File: config.mk
export PLATFORM = ihp-sg13g2
export DESIGN_NAME = operand_fetch
export DESIGN_NICKNAME = d
export VERILOG_FILES = /design/src/rtl/psrv32_pkg.sv /design/src/rtl/operand_fetch_regfile_2r1w.sv /design/src/rtl/operand_fetch.sv
export SDC_FILE = /design/constraint.sdc
export NUM_CORES = 2
export LEC_CHECK = 0
export BUFFER_PORTS_ARGS = -buffer_cell sg13g2_buf_2
export CAP_MARGIN = 25
export CORE_AREA = 25 25 638 641
export CTS_CLUSTER_DIAMETER = 100
export CTS_CLUSTER_SIZE = 7
export DETAILED_ROUTE_END_ITERATION = 12
export DIE_AREA = 0 0 663 666
export PLACE_DENSITY = 0.55
export SYNTH_ARGS = -nofsm -noshare
export SYNTH_HDL_FRONTEND = slang
export SYNTH_SLANG_ARGS = --single-unit
File: constraint.sdc
create_clock -name clk_i -period 2.66 [get_ports clk_i]
set_input_delay 0.532 -clock clk_i [delete_from_list [all_inputs] [get_ports clk_i]]
set_output_delay 0.532 -clock clk_i [all_outputs]
set_load 0.02 [all_outputs]
File: src/rtl/psrv32_pkg.sv
// ============================================================================
// psrv32_pkg : shared widths and constants for the operand fetch stage
// Revision   : 1.0
// ============================================================================
`default_nettype none

package psrv32_pkg;
    localparam int XLEN       = 32;
    localparam int REG_ADDR_W = 5;
    localparam int NREG       = 32;
    localparam logic [REG_ADDR_W-1:0] X0_IDX = '0;
endpackage

`default_nettype wire

File: src/rtl/operand_fetch_regfile_2r1w.sv
// ============================================================================
// regfile_2r1w : two asynchronous read ports, one synchronous write port,
//                x0 reads as zero and ignores writes
// Revision     : 1.0
// ============================================================================
`default_nettype none

module regfile_2r1w #(
    parameter int XLEN = psrv32_pkg::XLEN,
    parameter int NREG = psrv32_pkg::NREG
) (
    input  logic                                clk_i,
    input  logic                                reset_i,
    input  logic                                we_i,
    input  logic [psrv32_pkg::REG_ADDR_W-1:0]   waddr_i,
    input  logic [XLEN-1:0]                     wdata_i,
    input  logic [psrv32_pkg::REG_ADDR_W-1:0]   raddr1_i,
    output logic [XLEN-1:0]                     rdata1_o,
    input  logic [psrv32_pkg::REG_ADDR_W-1:0]   raddr2_i,
    output logic [XLEN-1:0]                     rdata2_o
);
    import psrv32_pkg::*;

    logic [XLEN-1:0] mem_q [NREG];
    logic [XLEN-1:0] mem_d [NREG];

    always_comb begin
        mem_d = mem_q;
        if (we_i && (waddr_i != X0_IDX)) begin
            mem_d[waddr_i] = wdata_i;
        end
    end

    always_ff @(posedge clk_i or negedge reset_i) begin
        if (!reset_i) begin
            for (int i = 0; i < NREG; i++) begin
                mem_q[i] <= '0;
            end
        end else begin
            mem_q <= mem_d;
        end
    end

    assign rdata1_o = (raddr1_i == X0_IDX) ? '0 : mem_q[raddr1_i];
    assign rdata2_o = (raddr2_i == X0_IDX) ? '0 : mem_q[raddr2_i];

endmodule

`default_nettype wire

File: src/rtl/operand_fetch.sv
// ============================================================================
// operand_fetch : register read with writeback bypass, pending-write
//                 scoreboard and a one-entry valid/ready output register
// Revision      : 1.0
// ============================================================================
`default_nettype none

module operand_fetch #(
    parameter int XLEN = psrv32_pkg::XLEN,
    parameter int NREG = psrv32_pkg::NREG
) (
    input  logic                                clk_i,
    input  logic                                reset_i,
    input  logic                                id_valid_i,
    output logic                                id_ready_o,
    input  logic [psrv32_pkg::REG_ADDR_W-1:0]   rs1_i,
    input  logic [psrv32_pkg::REG_ADDR_W-1:0]   rs2_i,
    input  logic [psrv32_pkg::REG_ADDR_W-1:0]   rd_i,
    input  logic                                rd_we_i,
    input  logic                                wb_we_i,
    input  logic [psrv32_pkg::REG_ADDR_W-1:0]   wb_rd_i,
    input  logic [XLEN-1:0]                     wb_data_i,
    output logic                                ex_valid_o,
    input  logic                                ex_ready_i,
    output logic [XLEN-1:0]                     rs1_data_o,
    output logic [XLEN-1:0]                     rs2_data_o,
    output logic [psrv32_pkg::REG_ADDR_W-1:0]   ex_rd_o,
    output logic                                ex_rd_we_o
);
    import psrv32_pkg::*;

    logic [XLEN-1:0]       rf_rs1;
    logic [XLEN-1:0]       rf_rs2;
    logic [XLEN-1:0]       rs1_val;
    logic [XLEN-1:0]       rs2_val;
    logic [NREG-1:0]       pending_q, pending_d;
    logic [NREG-1:0]       clr_mask, set_mask, eff_pending;
    logic                  hazard;
    logic                  accept;

    logic                  ex_valid_q, ex_valid_d;
    logic [XLEN-1:0]       rs1_data_q, rs1_data_d;
    logic [XLEN-1:0]       rs2_data_q, rs2_data_d;
    logic [REG_ADDR_W-1:0] ex_rd_q, ex_rd_d;
    logic                  ex_rd_we_q, ex_rd_we_d;

    regfile_2r1w #(
        .XLEN (XLEN),
        .NREG (NREG)
    ) u_regfile (
        .clk_i    (clk_i),
        .reset_i  (reset_i),
        .we_i     (wb_we_i),
        .waddr_i  (wb_rd_i),
        .wdata_i  (wb_data_i),
        .raddr1_i (rs1_i),
        .rdata1_o (rf_rs1),
        .raddr2_i (rs2_i),
        .rdata2_o (rf_rs2)
    );

    // A register being written back this cycle is already resolved.
    always_comb begin
        clr_mask = '0;
        if (wb_we_i && (wb_rd_i != X0_IDX)) begin
            clr_mask[wb_rd_i] = 1'b1;
        end
        eff_pending = pending_q & ~clr_mask;
        hazard = ((rs1_i != X0_IDX) && eff_pending[rs1_i])
              || ((rs2_i != X0_IDX) && eff_pending[rs2_i])
              || (rd_we_i && (rd_i != X0_IDX) && eff_pending[rd_i]);
    end

    assign id_ready_o = !hazard && (!ex_valid_q || ex_ready_i);
    assign accept     = id_valid_i && id_ready_o;

    always_comb begin
        rs1_val = rf_rs1;
        if (rs1_i == X0_IDX) begin
            rs1_val = '0;
        end else if (wb_we_i && (wb_rd_i == rs1_i)) begin
            rs1_val = wb_data_i;
        end
        rs2_val = rf_rs2;
        if (rs2_i == X0_IDX) begin
            rs2_val = '0;
        end else if (wb_we_i && (wb_rd_i == rs2_i)) begin
            rs2_val = wb_data_i;
        end
    end

    // OR-ing the set after the clear lets a new issue win over a same-cycle writeback.
    always_comb begin
        set_mask = '0;
        if (accept && rd_we_i && (rd_i != X0_IDX)) begin
            set_mask[rd_i] = 1'b1;
        end
        pending_d = (pending_q & ~clr_mask) | set_mask;
    end

    always_comb begin
        ex_valid_d = ex_valid_q;
        rs1_data_d = rs1_data_q;
        rs2_data_d = rs2_data_q;
        ex_rd_d    = ex_rd_q;
        ex_rd_we_d = ex_rd_we_q;
        if (accept) begin
            ex_valid_d = 1'b1;
            rs1_data_d = rs1_val;
            rs2_data_d = rs2_val;
            ex_rd_d    = rd_i;
            ex_rd_we_d = rd_we_i;
        end else if (ex_ready_i) begin
            ex_valid_d = 1'b0;
        end
    end

    always_ff @(posedge clk_i or negedge reset_i) begin
        if (!reset_i) begin
            pending_q  <= '0;
            ex_valid_q <= 1'b0;
            rs1_data_q <= '0;
            rs2_data_q <= '0;
            ex_rd_q    <= '0;
            ex_rd_we_q <= 1'b0;
        end else begin
            pending_q  <= pending_d;
            ex_valid_q <= ex_valid_d;
            rs1_data_q <= rs1_data_d;
            rs2_data_q <= rs2_data_d;
            ex_rd_q    <= ex_rd_d;
            ex_rd_we_q <= ex_rd_we_d;
        end
    end

    assign ex_valid_o = ex_valid_q;
    assign rs1_data_o = rs1_data_q;
    assign rs2_data_o = rs2_data_q;
    assign ex_rd_o    = ex_rd_q;
    assign ex_rd_we_o = ex_rd_we_q;

endmodule

`default_nettype wire

File: ihp-sg13g2_excerpts/config.mk
# Excerpt of ihp-sg13g2/config.mk
# The design's config.mk overrides what is set with ?=.
export DONT_USE_CELLS += \
sg13g2_lgcp_1 \
sg13g2_sighold \
sg13g2_slgcp_1 \
sg13g2_dfrbp_2
export IO_PLACER_V ?= Metal2
export IO_PLACER_H ?= Metal3
export MIN_ROUTING_LAYER    ?= Metal2
export MAX_ROUTING_LAYER    ?= Metal5
File: ihp-sg13g2_excerpts/tech.lef
# Excerpt of ihp-sg13g2/lef/sg13g2_tech.lef
LAYER Metal2
  TYPE ROUTING ;
  DIRECTION VERTICAL ;
  PITCH 0.48 ;
  WIDTH 0.20 ;
END Metal2
LAYER Metal3
  TYPE ROUTING ;
  DIRECTION HORIZONTAL ;
  PITCH 0.42 ;
  WIDTH 0.20 ;
END Metal3
LAYER Metal4
  TYPE ROUTING ;
  DIRECTION VERTICAL ;
  PITCH 0.48 ;
  WIDTH 0.20 ;
END Metal4
LAYER Metal5
  TYPE ROUTING ;
  DIRECTION HORIZONTAL ;
  PITCH 0.42 ;
  WIDTH 0.20 ;
END Metal5
# Excerpt of ihp-sg13g2/lef/sg13g2_stdcell.lef
SITE CoreSite
  CLASS CORE ;
  SIZE 0.48 BY 3.78 ;
END CoreSite
File: ihp-sg13g2_excerpts/setRC.tcl
# Excerpt of ihp-sg13g2/setRC.tcl
# kohm/um and pF/um, for estimates until the routed wires are extracted.
set_layer_rc -layer Metal2 -resistance 2.53519E-03 -capacitance 1.69121E-04
set_layer_rc -layer Metal3 -resistance 1.54329E-03 -capacitance 1.82832E-04
set_layer_rc -layer Metal4 -resistance 6.31424E-04 -capacitance 1.66454E-04
set_layer_rc -layer Metal5 -resistance 6.84051E-04 -capacitance 8.57431E-05
set_wire_rc -signal -resistance 2.07259E-03 -capacitance 1.73072E-04
set_wire_rc -clock -resistance 2.48603E-03 -capacitance 1.44812E-04
File: ihp-sg13g2_excerpts/cells.lib
/* Parts of the Liberty data used for synthesis and timing (excerpt, values as in the source). It
   holds, for a selection of cell families, the type with the most total area after synthesis. It
   also covers part of the worst setup path after synthesis. Some of that path's arcs have their
   delay table, in full. Further tables are examples, with their first few index points only.
   Everything else is left out. */
/* ihp-sg13g2/lib/sg13g2_stdcell_typ_1p20V_25C.lib */
library (sg13g2_stdcell_typ_1p20V_25C) {
  delay_model : table_lookup;
  capacitive_load_unit (1,pf);
  leakage_power_unit : "1pW";
  time_unit : "1ns";
  voltage_unit : "1V";
  nom_temperature : 25;
  nom_voltage : 1.2;
  operating_conditions (sg13g2_stdcell_typ_1p20V_25C) {
    process : 1;
    temperature : 25;
    voltage : 1.2;
  }
  lu_table_template (TIMING_DELAY_7x7ds1) {
    variable_1 : input_net_transition;
    variable_2 : total_output_net_capacitance;
  }
  power_lut_template (passive_POWER_7x1ds1) {
    variable_1 : input_transition_time;
  }
  cell (sg13g2_a21oi_1) {
    area : 9.072;
    cell_leakage_power : 114.477;
    pin (Y) {
      direction : "output";
      function : "!((A1*A2)+B1)";
    }
    pin (A1) {
      direction : "input";
      capacitance : 0.00301392;
      rise_capacitance : 0.00298592;
      fall_capacitance : 0.00304192;
    }
    pin (A2) {
      direction : "input";
      capacitance : 0.00304949;
      rise_capacitance : 0.00309582;
      fall_capacitance : 0.00300316;
    }
    pin (B1) {
      direction : "input";
      capacitance : 0.00287829;
      rise_capacitance : 0.0029488;
      fall_capacitance : 0.00280779;
    }
  }
  cell (sg13g2_and2_1) {
    area : 9.072;
    pin (X) {
      direction : "output";
      function : "(A*B)";
      timing () {
        related_pin : "A";
        timing_sense : positive_unate;
        timing_type : combinational;
        cell_rise (TIMING_DELAY_7x7ds1) {
          index_1 ("0.0186, 0.0966, 0.174, 0.3294, 0.6408, 1.263, 2.5074");
          index_2 ("0.001, 0.0234, 0.039, 0.0648, 0.108, 0.18, 0.3");
          values ( \
            "0.0662975, 0.135082, 0.178785, 0.250414, 0.370133, 0.569514, 0.901405", \
            "0.0984872, 0.168245, 0.211872, 0.283658, 0.403311, 0.603293, 0.934841", \
            "0.119611, 0.190195, 0.234048, 0.305842, 0.425474, 0.624939, 0.957404", \
            "0.149466, 0.222967, 0.266575, 0.337999, 0.457728, 0.657588, 0.989787", \
            "0.189275, 0.270038, 0.31354, 0.384691, 0.503639, 0.703789, 1.03538", \
            "0.24278, 0.336912, 0.380839, 0.4522, 0.570777, 0.769751, 1.10164", \
            "0.314294, 0.430414, 0.478318, 0.550556, 0.670703, 0.870141, 1.2022" \
          );
        }
      }
    }
    pin (A) {
      direction : "input";
      capacitance : 0.00254256;
      rise_capacitance : 0.00254437;
      fall_capacitance : 0.00254074;
    }
    pin (B) {
      direction : "input";
      capacitance : 0.00253612;
      rise_capacitance : 0.0025895;
      fall_capacitance : 0.00248274;
    }
  }
  cell (sg13g2_buf_1) {
    area : 7.2576;
    cell_leakage_power : 110.317;
    pin (X) {
      direction : "output";
      function : "A";
    }
    pin (A) {
      direction : "input";
      capacitance : 0.00226339;
      rise_capacitance : 0.00229273;
      fall_capacitance : 0.00223405;
    }
  }
  cell (sg13g2_buf_4) {
    area : 14.5152;
    pin (X) {
      direction : "output";
      function : "A";
      timing () {
        related_pin : "A";
        timing_sense : positive_unate;
        timing_type : combinational;
        cell_fall (TIMING_DELAY_7x7ds1) {
          index_1 ("0.0186, 0.0966, 0.174, 0.3294, 0.6408, 1.263, 2.5074");
          index_2 ("0.001, 0.0936, 0.156, 0.2592, 0.432, 0.72, 1.2");
          values ( \
            "0.0624446, 0.126646, 0.162059, 0.219971, 0.3164, 0.47678, 0.744084", \
            "0.0998451, 0.165055, 0.200625, 0.258456, 0.354944, 0.515315, 0.782426", \
            "0.124525, 0.191821, 0.227359, 0.285247, 0.381483, 0.541902, 0.809068", \
            "0.159644, 0.231784, 0.267445, 0.325087, 0.421314, 0.581694, 0.848629", \
            "0.206049, 0.287523, 0.324136, 0.381138, 0.476863, 0.636349, 0.903047", \
            "0.260422, 0.356317, 0.393672, 0.451581, 0.546171, 0.704788, 0.970741", \
            "0.316414, 0.433542, 0.476436, 0.536923, 0.632485, 0.792146, 1.05667" \
          );
        }
      }
    }
    pin (A) {
      direction : "input";
      capacitance : 0.00370215;
      rise_capacitance : 0.0038592;
      fall_capacitance : 0.00354511;
    }
  }
  cell (sg13g2_dfrbpq_1) {
    area : 48.9888;
    cell_leakage_power : 510.516;
    pin (Q) {
      direction : "output";
      function : "IQ";
    }
    pin (CLK) {
      direction : "input";
      capacitance : 0.00276968;
      rise_capacitance : 0.00296935;
      fall_capacitance : 0.00253673;
      internal_power () {
        rise_power (passive_POWER_7x1ds1) {
          index_1 ("0.0186, 0.0966");
          values ( \
            "0.0110468, 0.0106605" \
          );
        }
      }
    }
    pin (D) {
      direction : "input";
      capacitance : 0.00141962;
      rise_capacitance : 0.00140953;
      fall_capacitance : 0.00142972;
    }
    pin (RESET_B) {
      direction : "input";
      capacitance : 0.00508666;
      rise_capacitance : 0.00509659;
      fall_capacitance : 0.00507838;
    }
    ff (IQ,IQN) {
      clear : "RESET_B'";
      clocked_on : "CLK";
      next_state : "D";
    }
  }
  cell (sg13g2_mux2_1) {
    area : 18.144;
    cell_leakage_power : 246.339;
    pin (X) {
      direction : "output";
      function : "(!S*A0)+(S*A1)";
    }
    pin (A0) {
      direction : "input";
      capacitance : 0.00278055;
      rise_capacitance : 0.00282301;
      fall_capacitance : 0.00273808;
    }
    pin (A1) {
      direction : "input";
      capacitance : 0.00288461;
      rise_capacitance : 0.0029269;
      fall_capacitance : 0.00284232;
    }
    pin (S) {
      direction : "input";
      capacitance : 0.00505031;
      rise_capacitance : 0.00509659;
      fall_capacitance : 0.00500403;
    }
  }
  cell (sg13g2_nor2_1) {
    area : 7.2576;
    cell_leakage_power : 82.9235;
    pin (Y) {
      direction : "output";
      function : "!(A+B)";
    }
    pin (A) {
      direction : "input";
      capacitance : 0.00304068;
      rise_capacitance : 0.00301218;
      fall_capacitance : 0.00306918;
    }
    pin (B) {
      direction : "input";
      capacitance : 0.00291906;
      rise_capacitance : 0.00299277;
      fall_capacitance : 0.00284534;
    }
  }
  cell (sg13g2_nor2b_2) {
    area : 12.7008;
    pin (Y) {
      direction : "output";
      function : "!(A+!B_N)";
      timing () {
        related_pin : "B_N";
        timing_sense : positive_unate;
        timing_type : combinational;
        cell_rise (TIMING_DELAY_7x7ds1) {
          index_1 ("0.0186, 0.0966, 0.174, 0.3294, 0.6408, 1.263, 2.5074");
          index_2 ("0.001, 0.0468, 0.078, 0.1296, 0.216, 0.36, 0.6");
          values ( \
            "0.0785573, 0.213982, 0.30378, 0.452294, 0.700361, 1.11411, 1.80351", \
            "0.116584, 0.252127, 0.34221, 0.490906, 0.739416, 1.15316, 1.84362", \
            "0.14183, 0.278166, 0.368214, 0.51686, 0.765546, 1.17908, 1.86885", \
            "0.178896, 0.316831, 0.406917, 0.555457, 0.803968, 1.21797, 1.90772", \
            "0.230183, 0.372619, 0.462722, 0.611102, 0.859727, 1.27363, 1.96328", \
            "0.299348, 0.451771, 0.541562, 0.690273, 0.938432, 1.35275, 2.04218", \
            "0.39223, 0.563752, 0.653312, 0.801278, 1.05065, 1.46385, 2.15312" \
          );
        }
      }
    }
    pin (A) {
      direction : "input";
      capacitance : 0.00567165;
      rise_capacitance : 0.00582798;
      fall_capacitance : 0.00551533;
    }
    pin (B_N) {
      direction : "input";
      capacitance : 0.00268047;
      rise_capacitance : 0.00272502;
      fall_capacitance : 0.00263592;
    }
  }
}
# Yosys cells after proc, flatten, opt, wreduce, memory -nomap -nowiden
# Index checks and enable logic that the tools add are counted.
[totals]
reg_bits = 1127
inputBits = 58
elab_cells = 109
[op_classes]
n_lt_le_gt_ge = 10
n_eq_ne = 2
mux = 27
bitwise = 6
reduce_logical = 26
[ops]
columns = ["operator", "n"]
rows = [
  ["$bwmux W1024", 1],
  ["$mux W32", 11],
  ["$bmux W32 S5", 2],
  ["$demux W32 S5", 1],
  ["$and A32 B32 Y32", 1],
  ["$not A32 Y32", 1],
  ["$or A32 B32 Y32", 1],
  ["$lt A5 B6 Y1 const B", 4],
  ["$reduce_bool A5 Y1", 4],
  ["$ge A6 B6 Y1 const B", 3],
  ["$not A5 Y6", 3],
  ["$bmux W1 S5", 3],
  ["$logic_and A1 B1 Y1", 14],
  ["$demux W1 S5", 2],
  ["$eq A5 B5 Y1", 2],
  ["$ge A5 B1 Y1 const B", 2],
  ["$logic_not A5 Y1", 2],
  ["$mux W1", 7],
  ["$lt A6 B1 Y1 const B", 1],
  ["$logic_or A1 B1 Y1", 3],
  ["$logic_not A1 Y1", 2],
  ["$reduce_bool A2 Y1", 1],
]

# Logic depth before layout (Yosys ltp)
[depth]
word_depth = 19
mapped_depth = 16
mapped_depth_nobuf = 9

# Hierarchy
# From an unflattened synthesis, not the netlist that was laid out.
[hier_totals]
hier_cells = 4411
hier_area_um2 = 113011.4
[by_module_without_submodules]
columns = ["mod", "n_inst", "cells_each", "area_each_um2"]
rows = [
  ["regfile_2r1w", 1, 3663, 100798.4],
  ["operand_fetch", 1, 748, 12213.0],
]

# Worst setup path before layout
# Ideal clock, no wire load.
[synth_path]
path_type = "in2out"
start = "input port wb_we_i"
end = "output port id_ready_o"
arrival_ps = 1707
slack_ps = 421
cell_stages = 12
path_buffers = 4
cell_sequence = "buf_16 > nor2b_2 > buf_8 > buf_16 > nand3_1 > buf_4 > nand4_1 > nand4_1 > nor4_1 > nand4_1 > nand2b_1 > and2_1"
[synth_between]
elab_chain_cells = 11
elab_cells_between_ends = 17
classes_between = "mux: 7; bitwise: 2; reduce/logical: 8"
[synth_rtl]
columns = ["element", "line_no", "text"]
rows = [
  ["start: declaration", "operand_fetch.sv:20", "input logic wb_we_i,"],
  ["$logic_and A1 B1 Y1 *", "operand_fetch.sv:65", "if (wb_we_i && (wb_rd_i != X0_IDX)) begin"],
  ["$mux W32 *", "operand_fetch.sv:65", ""],
  ["$not A32 Y32 *", "operand_fetch.sv:68", "eff_pending = pending_q & ~clr_mask;"],
  ["$and A32 B32 Y32 *", "operand_fetch.sv:68", ""],
  ["$bmux W1 S5, on equally long branches", "operand_fetch.sv:69, operand_fetch.sv:70", ""],
  ["$mux W1, on equally long branches", "operand_fetch.sv:69, operand_fetch.sv:70", ""],
  ["$logic_and A1 B1 Y1, on equally long branches", "operand_fetch.sv:69, operand_fetch.sv:70", ""],
  ["$logic_or A1 B1 Y1", "operand_fetch.sv:70", "|| ((rs2_i != X0_IDX) && eff_pending[rs2_i])"],
  ["$logic_or A1 B1 Y1 *", "operand_fetch.sv:71", "|| (rd_we_i && (rd_i != X0_IDX) && eff_pending[rd_i]);"],
  ["$logic_not A1 Y1 *", "operand_fetch.sv:74", "assign id_ready_o = !hazard && (!ex_valid_q || ex_ready_i);"],
  ["$logic_and A1 B1 Y1 *", "operand_fetch.sv:74", ""],
  ["end: declaration", "operand_fetch.sv:15", "output logic id_ready_o,"],
]
# Mark *: on every way between the ends. The rest lies on a longest branch, timed or not. The select of a mux whose other input is x is not followed.

# Final worst setup path
[layout_path]
start = "input port wb_we_i"
end = "register u_regfile.mem_q[291] in the netlist's numbering"
[layout_between]
elab_chain_cells = 1
[layout_rtl]
columns = ["element", "line_no", "text"]
rows = [
  ["$logic_and A1 B1 Y1", "operand_fetch_regfile_2r1w.sv:29", "if (we_i && (waddr_i != X0_IDX)) begin"],
  ["end signal: assignment", "operand_fetch_regfile_2r1w.sv:40", "mem_q <= mem_d;"],
  ["end: declaration", "operand_fetch_regfile_2r1w.sv:24", "logic [XLEN-1:0] mem_q [NREG];"],
]
# Every way passes these cells.
# A chain may end at the register's enable or synchronous reset.

# The excerpt's cells in the synthesized netlist
[synth_cells_by_type]
columns = ["cell", "n", "area_um2"]
rows = [
  ["dfrbpq_1", 1094, 53593.7],
  ["mux2_1", 1158, 21010.8],
  ["buf_1", 344, 2496.6],
  ["a21oi_1", 132, 1197.5],
  ["nor2_1", 128, 929.0],
  ["buf_4", 42, 609.6],
  ["and2_1", 33, 299.4],
  ["nor2b_2", 5, 63.5],
  ["types not in the excerpt (28)", 1304, 28167.9],
  ["total", 4240, 108368.0],
]

# Slew, load and delay along the worst setup path after synthesis
# Ideal clock, no wire load.
[synth_path_start]
path_type = "in2out"
input_arrival_ns = 0.5320
[synth_arcs]
columns = ["cell", "pins", "edges", "input_slew_ns", "output_load_pF", "cell_delay_ns"]
rows = [
  ["buf_16", "A -> X", "rise -> rise", 0.0000, 0.0230, 0.0513],
  ["nor2b_2", "B_N -> Y", "rise -> rise", 0.0189, 0.0087, 0.1015],
  ["buf_8", "A -> X", "rise -> rise", 0.0549, 0.0292, 0.0846],
  ["buf_16", "A -> X", "rise -> rise", 0.0296, 0.0298, 0.0670],
  ["nand3_1", "A -> Y", "rise -> fall", 0.0219, 0.0036, 0.0606],
  ["buf_4", "A -> X", "fall -> fall", 0.0562, 0.0285, 0.0997],
  ["nand4_1", "C -> Y", "fall -> rise", 0.0374, 0.0031, 0.0474],
  ["nand4_1", "C -> Y", "rise -> fall", 0.0441, 0.0030, 0.1038],
  ["nor4_1", "A -> Y", "fall -> rise", 0.0751, 0.0031, 0.1593],
  ["nand4_1", "B -> Y", "rise -> fall", 0.1200, 0.0084, 0.1644],
  ["nand2b_1", "B -> Y", "fall -> rise", 0.1373, 0.0082, 0.0894],
  ["and2_1", "A -> X", "rise -> rise", 0.0693, 0.0200, 0.1461],
]
[synth_capture]
arrival_ns = 1.7071
t_required_ns = 2.1280
slack_ns = 0.4209

==> impl_results.md <==
- Status: finished, violations left
- Failing checks: fanout limit
- TNS Setup: 0 ns
- Clock-pin slew on the worst setup and hold paths: 0.02 ns
- Max Root-Sink Buffers: 4
- Vias in the first global route: 42,800
- Hold Path End: ex_rd_we_o$_DFFE_PN0P_
- CTS buffer count: 206
- CTS tree: built
- Worst min path class: in2reg
- Crit-path max FO: 7
- Cell taking the most area after synthesis: dfrbpq_1
- Antenna violations before repair: 3
- Port-buffer cells: 129
- Crit Path Class: in2reg
- FF-to-FF path depth: 9
- CP Launch Point: wb_we_i
- Setup Skew: 0.0101 ns
- Drt drc: 0
- WL final: 288,000 um
- Antenna viol nets, final: 0
- Largest net degree at the start of global routing: 17
- Minimum clock period: 2.64 ns
- Clk sinks: 1,094
- Syn-to-layout area delta: 13.7%
- Hold path depth: 2
- Hpwl dp: 215,000 um
- Core area: 0.375 mm2
- Final period utilization: 99.2%
- Vias: 39,800
- Synthesized cell area: 0.108 mm2
- Most common cell on crit path: buf_1
- Pwr per Cell Area: 427 mW/mm2
- Placed cell areas: 0.113 mm2
- Fmax: 379 MHz
- R2R setup slack: 0.70 ns
- Die X: 663 um
- Post-DR wirelength/cell: 56.8 um
- Drt first-iter violations: 2,328
- First-pass GRT wire length: 400,000 um
- Hold Slack: 0.310 ns
- CP max-delay cell: buf_1
- Gr ovfl total: 0
- Maximum VDD drop: 13,800 uV
- Syn_area_per_cell: 25.6 um2
- Avg Vias per Cell: 7.84
- Worst-Skew Late Latency: 0.43 ns
- Req. time, crit path: 2.97 ns
- Worst-margin pin slew: 1.04 ns
- Max cap viols: 0
- Final setup vio count: 0
- Final Max Slew Viols: 0
- Mapped Nets: 4,298
- Netlist cell types: 36
- Slew headroom: 58.5%
- Final WS setup: 0.0218 ns
- CP Cell Sequence: buf_2 > nor2b_2 > buf_8 > nand4_1 > buf_1 > buf_1 > buf_1 > buf_1 > buf_1 > buf_1 > buf_1 > buf_1 > buf_1 > buf_1 > buf_1 > buf_1 > buf_1 > mux2_1
- Pre-CTS WS: -0.140 ns
- Final Hold Vio Count: 0
- Reg-to-Reg Start: pending_q[13]$_DFF_PN0_
- Hold path start: rd_we_i
- Number of H-tree levels: 5
- Post-synthesis sequential area ratio: 49.5%
- Root Driver: buf_16
- TAP cells: 0
- Synth top area cells: dfrbpq_1 (49%), mux2_1 (19%), mux4_1 (19%)
- Reg-to-Reg End: ex_rd_o[4]$_DFFE_PN0P_
- Die ar.: 0.442 mm2
- GRT Total Usage: 8.13%
- Critical path capture point type: register
- I/O Pins: 130
- Crit-path max cell delay: 0.31 ns
- Synthesized flop and latch total: 1,094
- Final weighted congestion in routability-driven placement: 0.498
- Die Span Y: 666 um
- Drt pass-1 iters: 5
- Synth top area share: 49.5%
- Share of layout cells above drive strength 1: 12.4%
- Startpoint Class: input port
- Nets: 5,125
- Final instance area: 0.123 mm2
- Max-fanout violation count: 1
- Number of cell rows: 162
- CP arrival: 2.95 ns
- Synthesis warning total: 1
- Static leakage: 16,700 nW
- Hold Buf Count CTS: 0
- Cells after Synth: 4,240
- Initial Util: 28.9%
## worst max-delay path: cells and delay by family
kind                   cells  cell delay [ns]
buffers and inverters     15             1.83
and+or+nand+nor            2             0.38
muxes                      1             0.20
## placed cells by master, fill, tap and decap left out
master,n
antennanp,1
a22oi_1,66
o21ai_1,94
and3_1,2
nand2_1,104
buf_16,212
nand2b_2,2
inv_1,68
mux4_1,546
nand2b_1,66
dfrbpq_1,1094
nor2b_1,19
buf_1,745
xor2_1,2
nor3_1,25
nor2_1,128
nand4_1,38
nor3_2,2
nand2_2,5
and2_2,1
nand3b_1,6
buf_2,293
a21oi_1,132
buf_4,54
and4_1,2
or2_1,6
or3_1,1
nor2_2,2
nor4_1,1
a21o_1,2
xnor2_1,8
a221oi_1,13
buf_8,51
and2_1,32
or4_1,1
mux2_1,1158
nor2b_2,5
nand3_1,84
and4_2,1
## sequential cells by signal, summed over array words and instances, names as in the netlist
register / count
ex_rd_o: 5
ex_rd_we_o: 1
ex_valid_o: 1
pending_q: 31
rs1_data_o: 32
rs2_data_o: 32
u_regfile.mem_q: 992
## timing repair
item | 4_1_cts | 5_1_grt
setup buffers | 1 | 25
pin swaps | 0 | 8
endpoints found under the setup margin | 1 | 1
resized for setup | 0 | 11
## layer usage
layer   track usage [%]  wire length (um)  vias to the layer above
Metal1                -                 -                    19100
Metal2             18.5            143000                    19800
Metal3             14.1            137000                      841
Metal4            0.332              7750                       35
Metal5                0               240                        -
## cells in the mapped netlist (all sizes together)
cell	count
nor3	27
xnor2	8
mux4	546
a21oi	132
or4	1
nor4	1
nor2	130
a21o	2
a221oi	13
and2	33
mux2	1158
nand2	109
or3	1
and3	2
nand3b	6
nor2b	24
and4	3
or2	6
nand3	84
buf	526
a22oi	66
nand2b	68
inv	66
nand4	38
o21ai	94
xor2	2
dfrbpq	1094
## area by class of cell
type / instances / area, um2
Timing Repair Buffer: 1145 / 10200
Multi-Input combinational cell: 2554 / 49500
Sequential cell: 1094 / 53600
Inverter: 66 / 359
Fill cell: 23000 / 252000
Antenna cell: 1 / 5.44
Clock buffer: 210 / 9500
Clock inverter: 2 / 10.9
## power by group
part	switching [mW]	internal, mW
Clock	5.57	11.5
Sequential	1.74	26.7
Combinational	2.83	4.25
Total	10.1	42.4
## how the worst max path moves through the flow
stage / end / cells after the start
after floorplan: id_ready_o / 12
after global placement: ex_rd_o[3]$_DFFE_PN0P_ / 14
after detailed placement: ex_rd_o[4]$_DFFE_PN0P_ / 13
after CTS: id_ready_o / 12
after global routing: u_regfile.mem_q[306]$_DFFE_PN0P_ / 18
final: u_regfile.mem_q[291]$_DFFE_PN0P_ / 18
## per-stage QoR
stage / total power, mW / instances / util, %
CTS: 52.6 / 5046 / 32.8
global route: 54.0 / 5071 / 32.8
detailed placement: 35.6 / 4833 / 30.2
global placement: 35.6 / 4832 / 30.2
floorplan: 33.0 / 4240 / -
finish: 52.5 / 5072 / 32.8
## cell families (layout without fill, tap and decap cells)
kind of cell	after synthesis	after routing	share of synthesized area [%]
flops	1094	1094	49.5
simple gates	533	533	4.23
other cells	0	1	0
mux	1704	1704	38.6
buf+inv	592	1423	4.85
compound gates	307	307	2.75
xor+xnor	10	10	0.134
Note: power is estimated with default switching activity, not from simulation.
